<file path="config.mk">
export PLATFORM = asap7
export DESIGN_NAME = mem_port_arbiter
export DESIGN_NICKNAME = d
export VERILOG_FILES = /design/src/rtl/mem_port_arbiter_pkg.sv /design/src/rtl/mem_port_arbiter_pick.sv /design/src/rtl/mem_port_arbiter.sv
export SDC_FILE = /design/constraint.sdc
export NUM_CORES = 1
export LEC_CHECK = 0
export ABC_AREA = 1
export ABC_CLOCK_PERIOD_IN_PS = 477
export BUFFER_PORTS_ARGS = -buffer_cell BUFx2_ASAP7_75t_R
export CAP_MARGIN = 20
export CORE_UTILIZATION = 50
export CORNER = BC
export CTS_BUF_LIST = BUFx16f_ASAP7_75t_R
export CTS_CLUSTER_SIZE = 25
export DETAILED_ROUTE_END_ITERATION = 10
export PLACE_DENSITY = 0.83
export SLEW_MARGIN = 20
export SYNTH_ARGS = -nofsm -noshare
export SYNTH_HDL_FRONTEND = slang
export SYNTH_SLANG_ARGS = --single-unit
</file>
<file path="constraint.sdc">
# times in ps, capacitances in fF
create_clock -name CLK -period 477 [get_ports CLK]
set_input_delay 143.1 -clock CLK [delete_from_list [all_inputs] [get_ports CLK]]
set_output_delay 143.1 -clock CLK [all_outputs]
set_load 0.5 [all_outputs]
</file>
<file path="src/rtl/mem_port_arbiter_pkg.sv">
// Shared definitions for the three-port memory arbiter: requester IDs,
// the idle owner code, FSM state encodings and a one-hot helper.
`timescale 1ns/1ps
package mem_port_arbiter_pkg;

    localparam logic [1:0] REQ_IF     = 2'd0;
    localparam logic [1:0] REQ_MEM    = 2'd1;
    localparam logic [1:0] REQ_DBG    = 2'd2;
    localparam logic [1:0] OWNER_NONE = 2'd3;

    typedef enum logic [1:0] {
        ST_IDLE  = 2'd0,
        ST_ISSUE = 2'd1,
        ST_WAIT  = 2'd2,
        ST_DONE  = 2'd3
    } arb_state_t;

    // Requester index to one-hot request vector; the idle code maps to no bits.
    function automatic logic [2:0] onehot3(input logic [1:0] idx);
        logic [2:0] vec;
        case (idx)
            2'd0:    vec = 3'b001;
            2'd1:    vec = 3'b010;
            2'd2:    vec = 3'b100;
            default: vec = 3'b000;
        endcase
        return vec;
    endfunction

endpackage

</file>
<file path="src/rtl/mem_port_arbiter_pick.sv">
// Combinational winner selection. Priority is MEM > IF > DBG, except that a
// starved DBG port wins outright. Masked requesters never win.
`timescale 1ns/1ps
module mem_arb_pick
    import mem_port_arbiter_pkg::*;
(
    input  logic [2:0] req,
    input  logic [2:0] mask,
    input  logic       starve_hit,
    output logic [1:0] pick,
    output logic       any
);

    logic [2:0] elig_s;

    // Select the winning requester among the unmasked requests.
    always_comb begin
        elig_s = req & ~mask;
        any    = |elig_s;
        if (starve_hit && elig_s[2]) begin
            pick = REQ_DBG;
        end else if (elig_s[1]) begin
            pick = REQ_MEM;
        end else if (elig_s[0]) begin
            pick = REQ_IF;
        end else if (elig_s[2]) begin
            pick = REQ_DBG;
        end else begin
            pick = OWNER_NONE;
        end
    end

endmodule

</file>
<file path="src/rtl/mem_port_arbiter.sv">
// Shares one single-port memory between instruction fetch, data access and a
// loader/debug port. One transaction at a time, fixed read latency, and a
// registered completion pulse back to the owner.
`timescale 1ns/1ps
module mem_port_arbiter
    import mem_port_arbiter_pkg::*;
#(
    parameter int ADDR_W     = 32,
    parameter int DATA_W     = 32,
    parameter int MEM_LAT    = 2,
    parameter int STARVE_MAX = 4
) (
    input  logic                CLK,
    input  logic                Rst,
    input  logic [2:0]          req,
    input  logic [2:0]          we,
    input  logic [3*ADDR_W-1:0] addr,
    input  logic [3*DATA_W-1:0] wdata,
    output logic [2:0]          gnt,
    output logic [2:0]          done,
    output logic [DATA_W-1:0]   rdata,
    output logic                busy,
    output logic [1:0]          owner,
    output logic                mem_en,
    output logic                mem_we,
    output logic [ADDR_W-1:0]   mem_addr,
    output logic [DATA_W-1:0]   mem_wdata,
    input  logic [DATA_W-1:0]   mem_rdata
);

    localparam int LAT_W = (MEM_LAT > 1) ? $clog2(MEM_LAT) : 1;
    localparam int STV_W = $clog2(STARVE_MAX + 1);
    localparam logic [LAT_W-1:0] LAT_INIT   = LAT_W'(MEM_LAT - 1);
    localparam logic [STV_W-1:0] STARVE_TOP = STV_W'(STARVE_MAX);

    arb_state_t           state_r;
    logic [1:0]           owner_r;
    logic                 we_q_r;
    logic [LAT_W-1:0]     lat_cnt_r;
    logic [STV_W-1:0]     starve_cnt_r;
    logic [2:0]           gnt_r;
    logic [2:0]           done_r;
    logic                 busy_r;
    logic                 mem_en_r;
    logic                 mem_we_r;
    logic [ADDR_W-1:0]    mem_addr_r;
    logic [DATA_W-1:0]    mem_wdata_r;
    logic [DATA_W-1:0]    rdata_r;

    logic [2:0]           mask_s;
    logic                 starve_hit_s;
    logic [1:0]           pick_s;
    logic                 any_s;
    logic                 dbg_lose_s;
    logic                 sel_we_s;
    logic [ADDR_W-1:0]    sel_addr_s;
    logic [DATA_W-1:0]    sel_wdata_s;

    // In DONE the finishing owner still holds req, so its bit is hidden from arbitration.
    always_comb begin
        mask_s = 3'b000;
        if (state_r == ST_DONE) begin
            mask_s = onehot3(owner_r);
        end else begin
            mask_s = 3'b000;
        end
    end

    assign starve_hit_s = (starve_cnt_r == STARVE_TOP);

    mem_arb_pick u_pick (
        .req        (req),
        .mask       (mask_s),
        .starve_hit (starve_hit_s),
        .pick       (pick_s),
        .any        (any_s)
    );

    // DBG loses an arbitration when it competes and someone else wins.
    assign dbg_lose_s = req[2] & ~mask_s[2] & any_s & (pick_s != REQ_DBG);

    // Route the winning requester's command fields toward the grant registers.
    always_comb begin
        sel_we_s    = 1'b0;
        sel_addr_s  = {ADDR_W{1'b0}};
        sel_wdata_s = {DATA_W{1'b0}};
        case (pick_s)
            REQ_IF: begin
                sel_we_s    = we[0];
                sel_addr_s  = addr[0*ADDR_W +: ADDR_W];
                sel_wdata_s = wdata[0*DATA_W +: DATA_W];
            end
            REQ_MEM: begin
                sel_we_s    = we[1];
                sel_addr_s  = addr[1*ADDR_W +: ADDR_W];
                sel_wdata_s = wdata[1*DATA_W +: DATA_W];
            end
            REQ_DBG: begin
                sel_we_s    = we[2];
                sel_addr_s  = addr[2*ADDR_W +: ADDR_W];
                sel_wdata_s = wdata[2*DATA_W +: DATA_W];
            end
            default: begin
                sel_we_s    = 1'b0;
                sel_addr_s  = {ADDR_W{1'b0}};
                sel_wdata_s = {DATA_W{1'b0}};
            end
        endcase
    end

    // Transaction FSM; every output is registered on the transition into its state.
    always_ff @(posedge CLK or posedge Rst) begin
        if (Rst) begin
            state_r      <= ST_IDLE;
            owner_r      <= OWNER_NONE;
            we_q_r       <= 1'b0;
            lat_cnt_r    <= {LAT_W{1'b0}};
            starve_cnt_r <= {STV_W{1'b0}};
            gnt_r        <= 3'b000;
            done_r       <= 3'b000;
            busy_r       <= 1'b0;
            mem_en_r     <= 1'b0;
            mem_we_r     <= 1'b0;
            mem_addr_r   <= {ADDR_W{1'b0}};
            mem_wdata_r  <= {DATA_W{1'b0}};
            rdata_r      <= {DATA_W{1'b0}};
        end else begin
            gnt_r    <= 3'b000;
            done_r   <= 3'b000;
            mem_en_r <= 1'b0;
            mem_we_r <= 1'b0;
            case (state_r)
                ST_IDLE, ST_DONE: begin
                    if (any_s) begin
                        state_r     <= ST_ISSUE;
                        owner_r     <= pick_s;
                        we_q_r      <= sel_we_s;
                        mem_addr_r  <= sel_addr_s;
                        mem_wdata_r <= sel_wdata_s;
                        gnt_r       <= onehot3(pick_s);
                        mem_en_r    <= 1'b1;
                        mem_we_r    <= sel_we_s;
                        busy_r      <= 1'b1;
                    end else begin
                        state_r <= ST_IDLE;
                        owner_r <= OWNER_NONE;
                        busy_r  <= 1'b0;
                    end
                    if (any_s && (pick_s == REQ_DBG)) begin
                        starve_cnt_r <= {STV_W{1'b0}};
                    end else if (dbg_lose_s && !starve_hit_s) begin
                        starve_cnt_r <= starve_cnt_r + STV_W'(1);
                    end else begin
                        starve_cnt_r <= starve_cnt_r;
                    end
                end
                ST_ISSUE: begin
                    state_r   <= ST_WAIT;
                    lat_cnt_r <= LAT_INIT;
                end
                ST_WAIT: begin
                    if (lat_cnt_r == {LAT_W{1'b0}}) begin
                        if (!we_q_r) begin
                            rdata_r <= mem_rdata;
                        end else begin
                            rdata_r <= rdata_r;
                        end
                        state_r <= ST_DONE;
                        done_r  <= onehot3(owner_r);
                    end else begin
                        lat_cnt_r <= lat_cnt_r - LAT_W'(1);
                    end
                end
                default: begin
                    state_r <= ST_IDLE;
                    owner_r <= OWNER_NONE;
                    busy_r  <= 1'b0;
                end
            endcase
        end
    end

    assign gnt       = gnt_r;
    assign done      = done_r;
    assign rdata     = rdata_r;
    assign busy      = busy_r;
    assign owner     = owner_r;
    assign mem_en    = mem_en_r;
    assign mem_we    = mem_we_r;
    assign mem_addr  = mem_addr_r;
    assign mem_wdata = mem_wdata_r;

endmodule

</file>
# Word level (Yosys, flattened, before mapping)
# Index checks and enable logic that the tools add are counted.
# op_classes
n_reduce_logical	14
mux	26
n_eq_ne	10
bitwise_logic	8
n_addsub	2
# ops
operator	count
32-bit one-hot mux with 3 select lines	2
3-bit 2-to-1 mux	7
3-bit one-hot mux with 3 select lines	2
2-bit 2-to-1 mux	5
2-bit equality test, second input constant	4
1-bit 2-to-1 mux	7
2-bit by 1-bit equality test with 1-bit output, second input constant	3
2-bit logical NOT	3
2-bit one-hot mux with 3 select lines	1
2-bit inequality test, second input constant	2
2-bit AND reduction	2
2-bit nonzero test	2
3-bit by 1-bit adder with 3-bit output, second input constant	1
1-bit AND	3
3-bit AND	1
3-bit equality test, second input constant	1
1-bit logical AND	3
1-bit NOT	3
3-bit NOT	1
1-bit one-hot mux with 3 select lines	1
3-bit AND reduction	1
3-bit OR reduction	1
1-bit one-hot mux with 2 select lines	1
2-bit OR reduction	1
other kinds (2)	2
# word_totals
input_bits	232
out_inout_bits	107
register_bits	114

# Longest topological paths before layout
# Gate-level depths: netlist of run 1.
# logic_depth
depth_word	14
ltp_mapped	10
ltp_nobuf	8

# Modules after synthesis
# A second synthesis of run 1 with hierarchy kept.
# hier_totals
hier_cells	739
hier_area_um2	96.811
# by_module_without_submodules
module	seq_area_each_um2	area_per_inst_um2	cells_each	instances
mem_port_arbiter	43.215	95.732	727	1
mem_arb_pick	0.000	1.079	12	1

# Least setup slack after synthesis of run 1
# OpenSTA, ideal clock, no wires.
# synth_path
kind	input -> register
from	input req[2]
to	register mem_addr_r[0], in the netlist mem_addr[0]
path_slack_ps	193.4
t_arrival_ps	268.5
path_stages	8
setup_ps	15.0
path_buffers	2
cell_sequence	INVx1 AOI21x1 NAND2x1 AND3x1 BUFx3 BUFx3 AOI21x1 AOI21x1
# synth_via
elab_chain_len	7
# synth_rtl
element	line_no	text
start, declared	mem_port_arbiter.sv:15	input logic [2:0] req,
3-bit AND (*)	mem_port_arbiter_pick.sv:18	elig_s = req & ~mask;
1-bit 2-to-1 mux	mem_port_arbiter_pick.sv:26	end else if (elig_s[2]) begin
2-bit 2-to-1 mux	mem_port_arbiter_pick.sv:24	end else if (elig_s[0]) begin
2-bit 2-to-1 mux	mem_port_arbiter_pick.sv:22	end else if (elig_s[1]) begin
2-bit 2-to-1 mux	mem_port_arbiter_pick.sv:20	if (starve_hit && elig_s[2]) begin
2-bit equality test, or another cell as far along	mem_port_arbiter.sv:87	case (pick_s)
32-bit one-hot mux with 3 select lines	mem_port_arbiter.sv:87	
end signal, assigned	mem_port_arbiter.sv:124	mem_addr_r <= {ADDR_W{1'b0}};
end signal, assigned	mem_port_arbiter.sv:138	mem_addr_r <= sel_addr_s;
end, declared	mem_port_arbiter.sv:46	logic [ADDR_W-1:0] mem_addr_r;
# Every way passes the cells marked *; elsewhere a longest branch is shown, timed or not.
# A chain may end at the register's enable or synchronous reset.

# Worst setup path in the final report of run 1
# layout_path
from	input req[2]
to	register mem_wdata_r[0], in the netlist mem_wdata[0]
# layout_via
elab_chain_len	7
# layout_rtl
element	line_no	text
3-bit AND (*)	mem_port_arbiter_pick.sv:18	
1-bit 2-to-1 mux	mem_port_arbiter_pick.sv:26	
2-bit 2-to-1 mux	mem_port_arbiter_pick.sv:24	
2-bit 2-to-1 mux	mem_port_arbiter_pick.sv:22	
2-bit 2-to-1 mux	mem_port_arbiter_pick.sv:20	
2-bit equality test, or another cell as far along	mem_port_arbiter.sv:87	
32-bit one-hot mux with 3 select lines	mem_port_arbiter.sv:87	
end signal, assigned	mem_port_arbiter.sv:125	mem_wdata_r <= {DATA_W{1'b0}};
end signal, assigned	mem_port_arbiter.sv:139	mem_wdata_r <= sel_wdata_s;
end, declared	mem_port_arbiter.sv:47	logic [DATA_W-1:0] mem_wdata_r;
# Marks and branches as above.

==> out/qor.csv, run 1 <==
metric,value,unit
status,"complete, no violations",
first-pass GRT wire length,4120,um
IO Port Bufs,338,
WHS Endpoint,mem_wdata[0]$_DFFE_PP0P_,
number of buffers created by CTS,17,
vias in the first global route,8077,
wire per inst,1.99,um
Die Ht,16.2,um
total track usage,12.4,%
"Reg clk slew, reported paths",9,ps
CTS tree,built,
DR pass1 iterations,4,
setup repair after global routing missed its margin,no,
crit-path max FO,37,
Setup Crit Path Kind,input pin to flip-flop,
final hold slack,47.8,ps
synthesized flop and latch total,114,
design area,138,sq um
Detailed Route WL,2650,um
largest net degree at the start of global routing,83,
drc violations,0,
Final Util,69.7,%
r2r endpoint,mem_wdata[31]$_DFFE_PP0P_,
"commonest non-fill, non-tap cells in the layout","BUFx2 (338), AOI21x1 (162), INVx1 (153)",
Core Rows,52,
min-delay worst type,flip-flop to flip-flop,
CTS Root Cell,BUFx16f,
final hold vios,0,
Slew @ Worst Pin,184,ps
register area share after synthesis,43.1,%
Setup-failing EPs final,0,
Tot Pwr,2.58,mW
Nets,1446,
Initial Util,50.7,%
CP endpoint kind,flip-flop,
Min-Delay Path Depth,3,
total grt overflow,0,
post-synth top area cell,DFFASRHQNx1,
Slew HR,42.4,%
static leakage,65.6,nW
Mapped Area,100,sq um
FMAX,2780,MHz
dpl cell area,130,sq um
data required time at the worst endpoint,504,ps
ranking of synthesized cells by area,"DFFASRHQNx1 (43%), AOI21x1 (19%), NOR2x1 (10%), INVx1 (6.7%), AND2x2 (4.0%)",
M3 WL post-DR,1180,um
Gate Count Post-Synth,777,
# diodes,0,
Final min period,359,ps
RD Place Congestion,0.590,
core area,198,sq um
top cell type's share of synthesized area,43.1,%
fraction of layout cells with a size suffix above 1,35.9,%
Max Slew Vio Count,0,
H-tree depth,4,
VDD IR max,6.04,mV
Post-DRT Antenna Nets,0,
FF-to-FF Start,state_r[0]$_DFFE_PP0P_,
"most common cell after layout, fill and taps aside",BUFx2,
max-cap viol count,0,
WP data arrival,386,ps
# clock sinks,114,
full die area,261,sq um
HP Start,mem_wdata[0]$_DFFE_PP0P_,
fin crit share,75.3,%
Ys Warns,1,
vias,8391,
R2R cell count,7,
via/cell ratio,6.30,
critical path startpoint category,input pin,
routed length on M4,396,um
io pins,339,
postcts setup bufs,0,
DIE WIDTH,16.2,um
power density over cell area,18700,nW/um^2
Post-CTS Hold Buffers,0,
Yosys cell types,26,
Max Used Layer,M5,
Clock Tree Buf Depth,2,
Clock Skew,3.81,ps
Post-DP HPWL,2040,um
First DRT Iteration DRCs,78,
Clock Latency Late Sink,46,ps
M2 wire length,814,um
Reg2Reg Setup Slack,146,ps
post_cts resized,0,
final setup TNS,0,ps
synthesized area per cell,0.129,sq um
area delta synth->final,37.6,%
Yosys cell counts, drive strengths merged:
cell type  number
AND4           11
XOR2            1
NOR2          118
BUF            44
TIEHI           1
AND2           46
OR2             2
AO22            1
INV           160
OAI21          17
DFFASRHQN     114
AO21           36
OAI22           1
AND3           38
AOI21         162
OA21            2
NAND2          23
worst max-delay path: stages:
cell     delay [ps]
BUFx2            11
INVx1             7
AOI21x1          17
NAND2x1          46
AND3x2           63
BUFx6f           34
NAND2x1          15
AOI21x1          10
sequential cells by signal, summed over array words and instances (netlist names), 2 cells and up:
signal and flops:
done 3, mem_addr 32, gnt 3, mem_wdata 32, state_r 2, starve_cnt_r 3
rdata 32, owner 2
layout make-up:
class | count | area, sq um
Clock buffer | 17 | 5.45
Clock inverter | 15 | 2.33
Fill cell | 1057 | 60.0
Inverter | 160 | 7.17
Multi-Input combinational cell | 458 | 45.7
Sequential cell | 114 | 43.2
Tap cell | 104 | 3.03
Tie cell | 114 | 4.99
Timing Repair Buffer | 349 | 26.0
logic make-up (layout without fill, tap and decap cells):
family,count (synthesis),in the layout,share of synthesized area [%]
xor+xnor,1,1,0.160
compound gates,219,219,24.5
other cells,1,114,0.0436
simple gates,238,238,21.0
flops,114,114,43.1
buf+inv,204,541,11.2
where the power goes:
group	switching [mW]	total [mW]	internal (mW)
clock	0.215	0.563	0.348
combinational	0.758	1.30	0.546
sequential	0.0790	0.711	0.632
worst max-delay path by stage:
stage	start	endpoint	slack, ps	depth (start not counted)
after detailed placement	req[2]	mem_wdata[31]$_DFFE_PP0P_	91	8
after floorplan	Rst	owner[0]$_DFFE_PP1P_	35	1
after global routing	req[2]	mem_wdata[0]$_DFFE_PP0P_	118	8
final	req[2]	mem_wdata[0]$_DFFE_PP0P_	118	8
after global placement	req[2]	mem_addr[5]$_DFFE_PP0P_	95	8
after CTS	req[2]	mem_wdata[0]$_DFFE_PP0P_	133	8
per-stage QoR:
stage               setup WS [ps]  instances
global placement             94.6       1298
detailed placement           90.7       1298
global route                  118       1331
floorplan                    35.5        890
CTS                           133       1330
finish                        118       1331
layer usage:
| layer | GRT usage, % | vias up |
|---|---|---|
| M1 | - | 3178 |
| M6 | 0 | 0 |
| M2 | 25.3 | 4277 |
| M5 | 7.32 | 0 |
| M4 | 6.50 | 227 |
| M3 | 22.7 | 709 |
| M7 | 0 | - |
No activity file was read; power rests on OpenSTA's default activity.
==> run 2: changes to the inputs <==
--- a/config.mk
+++ b/config.mk
@@ -6,7 +6,7 @@
 export NUM_CORES = 1
 export LEC_CHECK = 0
 export ABC_AREA = 1
-export ABC_CLOCK_PERIOD_IN_PS = 477
+export ABC_CLOCK_PERIOD_IN_PS = 370
 export BUFFER_PORTS_ARGS = -buffer_cell BUFx2_ASAP7_75t_R
 export CAP_MARGIN = 20
 export CORE_UTILIZATION = 50
==> constraint.sdc (replaced) <==
# times in ps, capacitances in fF
create_clock -name CLK -period 370 [get_ports CLK]
set_input_delay 111 -clock CLK [delete_from_list [all_inputs] [get_ports CLK]]
set_output_delay 111 -clock CLK [all_outputs]
set_load 0.5 [all_outputs]
==> out/qor.csv, run 2 (same netlist as run 1, synthesis figures left out) <==
metric,value,unit,change
max-cap viol count,0,,unchanged
io pins,339,,unchanged
crit-path max cell delay,53,ps,-10 ps
crit-path max FO,82,,+120%
postcts setup bufs,0,,unchanged
vias in the first global route,7998,,-0.98%
Post-DP HPWL,2060,um,+1.4%
setup repair after global routing missed its margin,no,,
DIE WIDTH,16.2,um,unchanged
CTS Root Cell,BUFx16f,,
Clock Tree Buf Depth,2,,unchanged
wire per inst,1.98,um,-0.64%
core area,198,sq um,unchanged
vias,8375,,-0.19%
dpl cell area,131,sq um,+0.74%
"most common cell after layout, fill and taps aside",BUFx2,,
FMAX,3590,MHz,
Slew HR,45.5,%,+3.0 points
total grt overflow,0,,unchanged
post_cts resized,0,,unchanged
CP endpoint kind,flip-flop,,
Clock Latency Late Sink,47,ps,+2 ps
"Reg clk slew, reported paths",10,ps,about the same
fraction of layout cells with a size suffix above 1,36.4,%,+0.41 points
First DRT Iteration DRCs,160,,+110%
data required time at the worst endpoint,400,ps,-104 ps
first-pass GRT wire length,4110,um,-0.27%
power density over cell area,24100,nW/um^2,+29%
static leakage,66.1,nW,+0.64%
DR pass1 iterations,4,,unchanged
final setup TNS,0,ps,unchanged
Max Slew Vio Count,0,,unchanged
Initial Util,50.7,%,unchanged
critical path startpoint category,flip-flop,,
area delta synth->final,37.7,%,about the same
most frequent CP cell,AOI21x1,,
min-delay worst type,flip-flop to flip-flop,,
Final Util,69.7,%,about the same
design area,138,sq um,about the same
critical-path cell list,NOR2x1 -> AOI21x1 -> INVx1 -> AOI21x1 -> BUFx6f -> NOR2x1 -> AOI21x1,,
Tot Pwr,3.32,mW,+29%
fin crit share,75.2,%,
number of buffers created by CTS,17,,unchanged
Post-CTS Hold Buffers,0,,unchanged
total track usage,12.4,%,about the same
H-tree depth,4,,unchanged
VDD IR max,7.13,mV,+18%
Setup-failing EPs final,0,,unchanged
Detailed Route WL,2650,um,about the same
largest net degree at the start of global routing,83,,unchanged
"commonest non-fill, non-tap cells in the layout","BUFx2 (338), AOI21x1 (162), INVx1 (153)",,
Slew @ Worst Pin,175,ps,-9.64 ps
via/cell ratio,6.25,,-0.79%
slowest stage cell on the critical path,DFFASRHQNx1,,
drc violations,0,,unchanged
Setup Crit Path Kind,flip-flop to flip-flop,,
WP data arrival,308,ps,-78 ps
IO Port Bufs,338,,unchanged
final hold vios,0,,unchanged
RD Place Congestion,0.577,,-2.1%
full die area,261,sq um,unchanged
Nets,1454,,+0.55%
Post-DRT Antenna Nets,0,,unchanged
Clock Skew,6.62,ps,+2.81 ps
CTS tree,built,,
# diodes,0,,unchanged
status,"complete, no violations",,
Final min period,278,ps,
Die Ht,16.2,um,unchanged
# clock sinks,114,,unchanged
Core Rows,52,,unchanged
[run 2: cell count changes in the layout (fill, tap and decap cells not counted), sizes merged]
cell / change
BUF: +8
CKINVDC: -2
INV: +2
[run 2: layer usage]
metal  wire length (um)  vias to the layer above  GRT usage (%)
M7                    0                        -              0
M6                    0                        0              0
M5                  268                        0           7.48
M4                  373                      229           6.16
M3                 1170                      640           22.5
M2                  837                     4312           25.7
M1                    -                     3194              -
[run 2: critical path, delay by kind of cell, from the launching register on]
family / cells / cell delay [ps]
flip-flops: 1 / 53
AO/OA/AOI/OAI: 3 / 58
buffers and inverters: 2 / 56
AND/OR/NAND/NOR: 2 / 51
[run 2: path summary, 6_finish.rpt]
check	start	end	slack (ps)	cells past startpoint
min in group asynchronous	Rst	rdata[6]$_DFFE_PP0P_	98	2
min reg2reg	mem_wdata[1]$_DFFE_PP0P_	mem_wdata[1]$_DFFE_PP0P_	48	3
min	mem_wdata[1]$_DFFE_PP0P_	mem_wdata[1]$_DFFE_PP0P_	48	3
max reg2reg	state_r[0]$_DFFE_PP0P_	mem_addr[4]$_DFFE_PP0P_	92	7
max in group asynchronous	Rst	mem_addr[29]$_DFFE_PP0P_	186	3
max	state_r[0]$_DFFE_PP0P_	mem_addr[4]$_DFFE_PP0P_	92	7
[run 2: layout make-up]
type                       instances  area [sq um]
multi-input combinational        458          45.7
inverter                         160          7.17
tie                              114          4.99
tap                              104          3.03
fill                            1072          59.9
sequential                       114          43.2
clock buffer                      17          5.45
clock inverter                    15          1.75
timing repair buffer             357          26.7
[run 2: report_power, final]
part	internal, mW	leakage (nW)	switching (mW)
Sequential	0.815	13.3	0.0846
Combinational	0.716	46.2	0.999
Clock	0.445	6.55	0.265
Total	1.98	66.1	1.35
[run 2: stage by stage]
step	cells	hold slack [ps]	setup WS [ps]
6_report	1339	47.8	91.8
5_1_grt	1339	49.0	86.8
4_1_cts	1339	47.8	97.3
3_5_place_dp	1307	47.4	64.5
3_3_place_gp	1307	47.2	66.9
2_1_floorplan	890	45.0	107
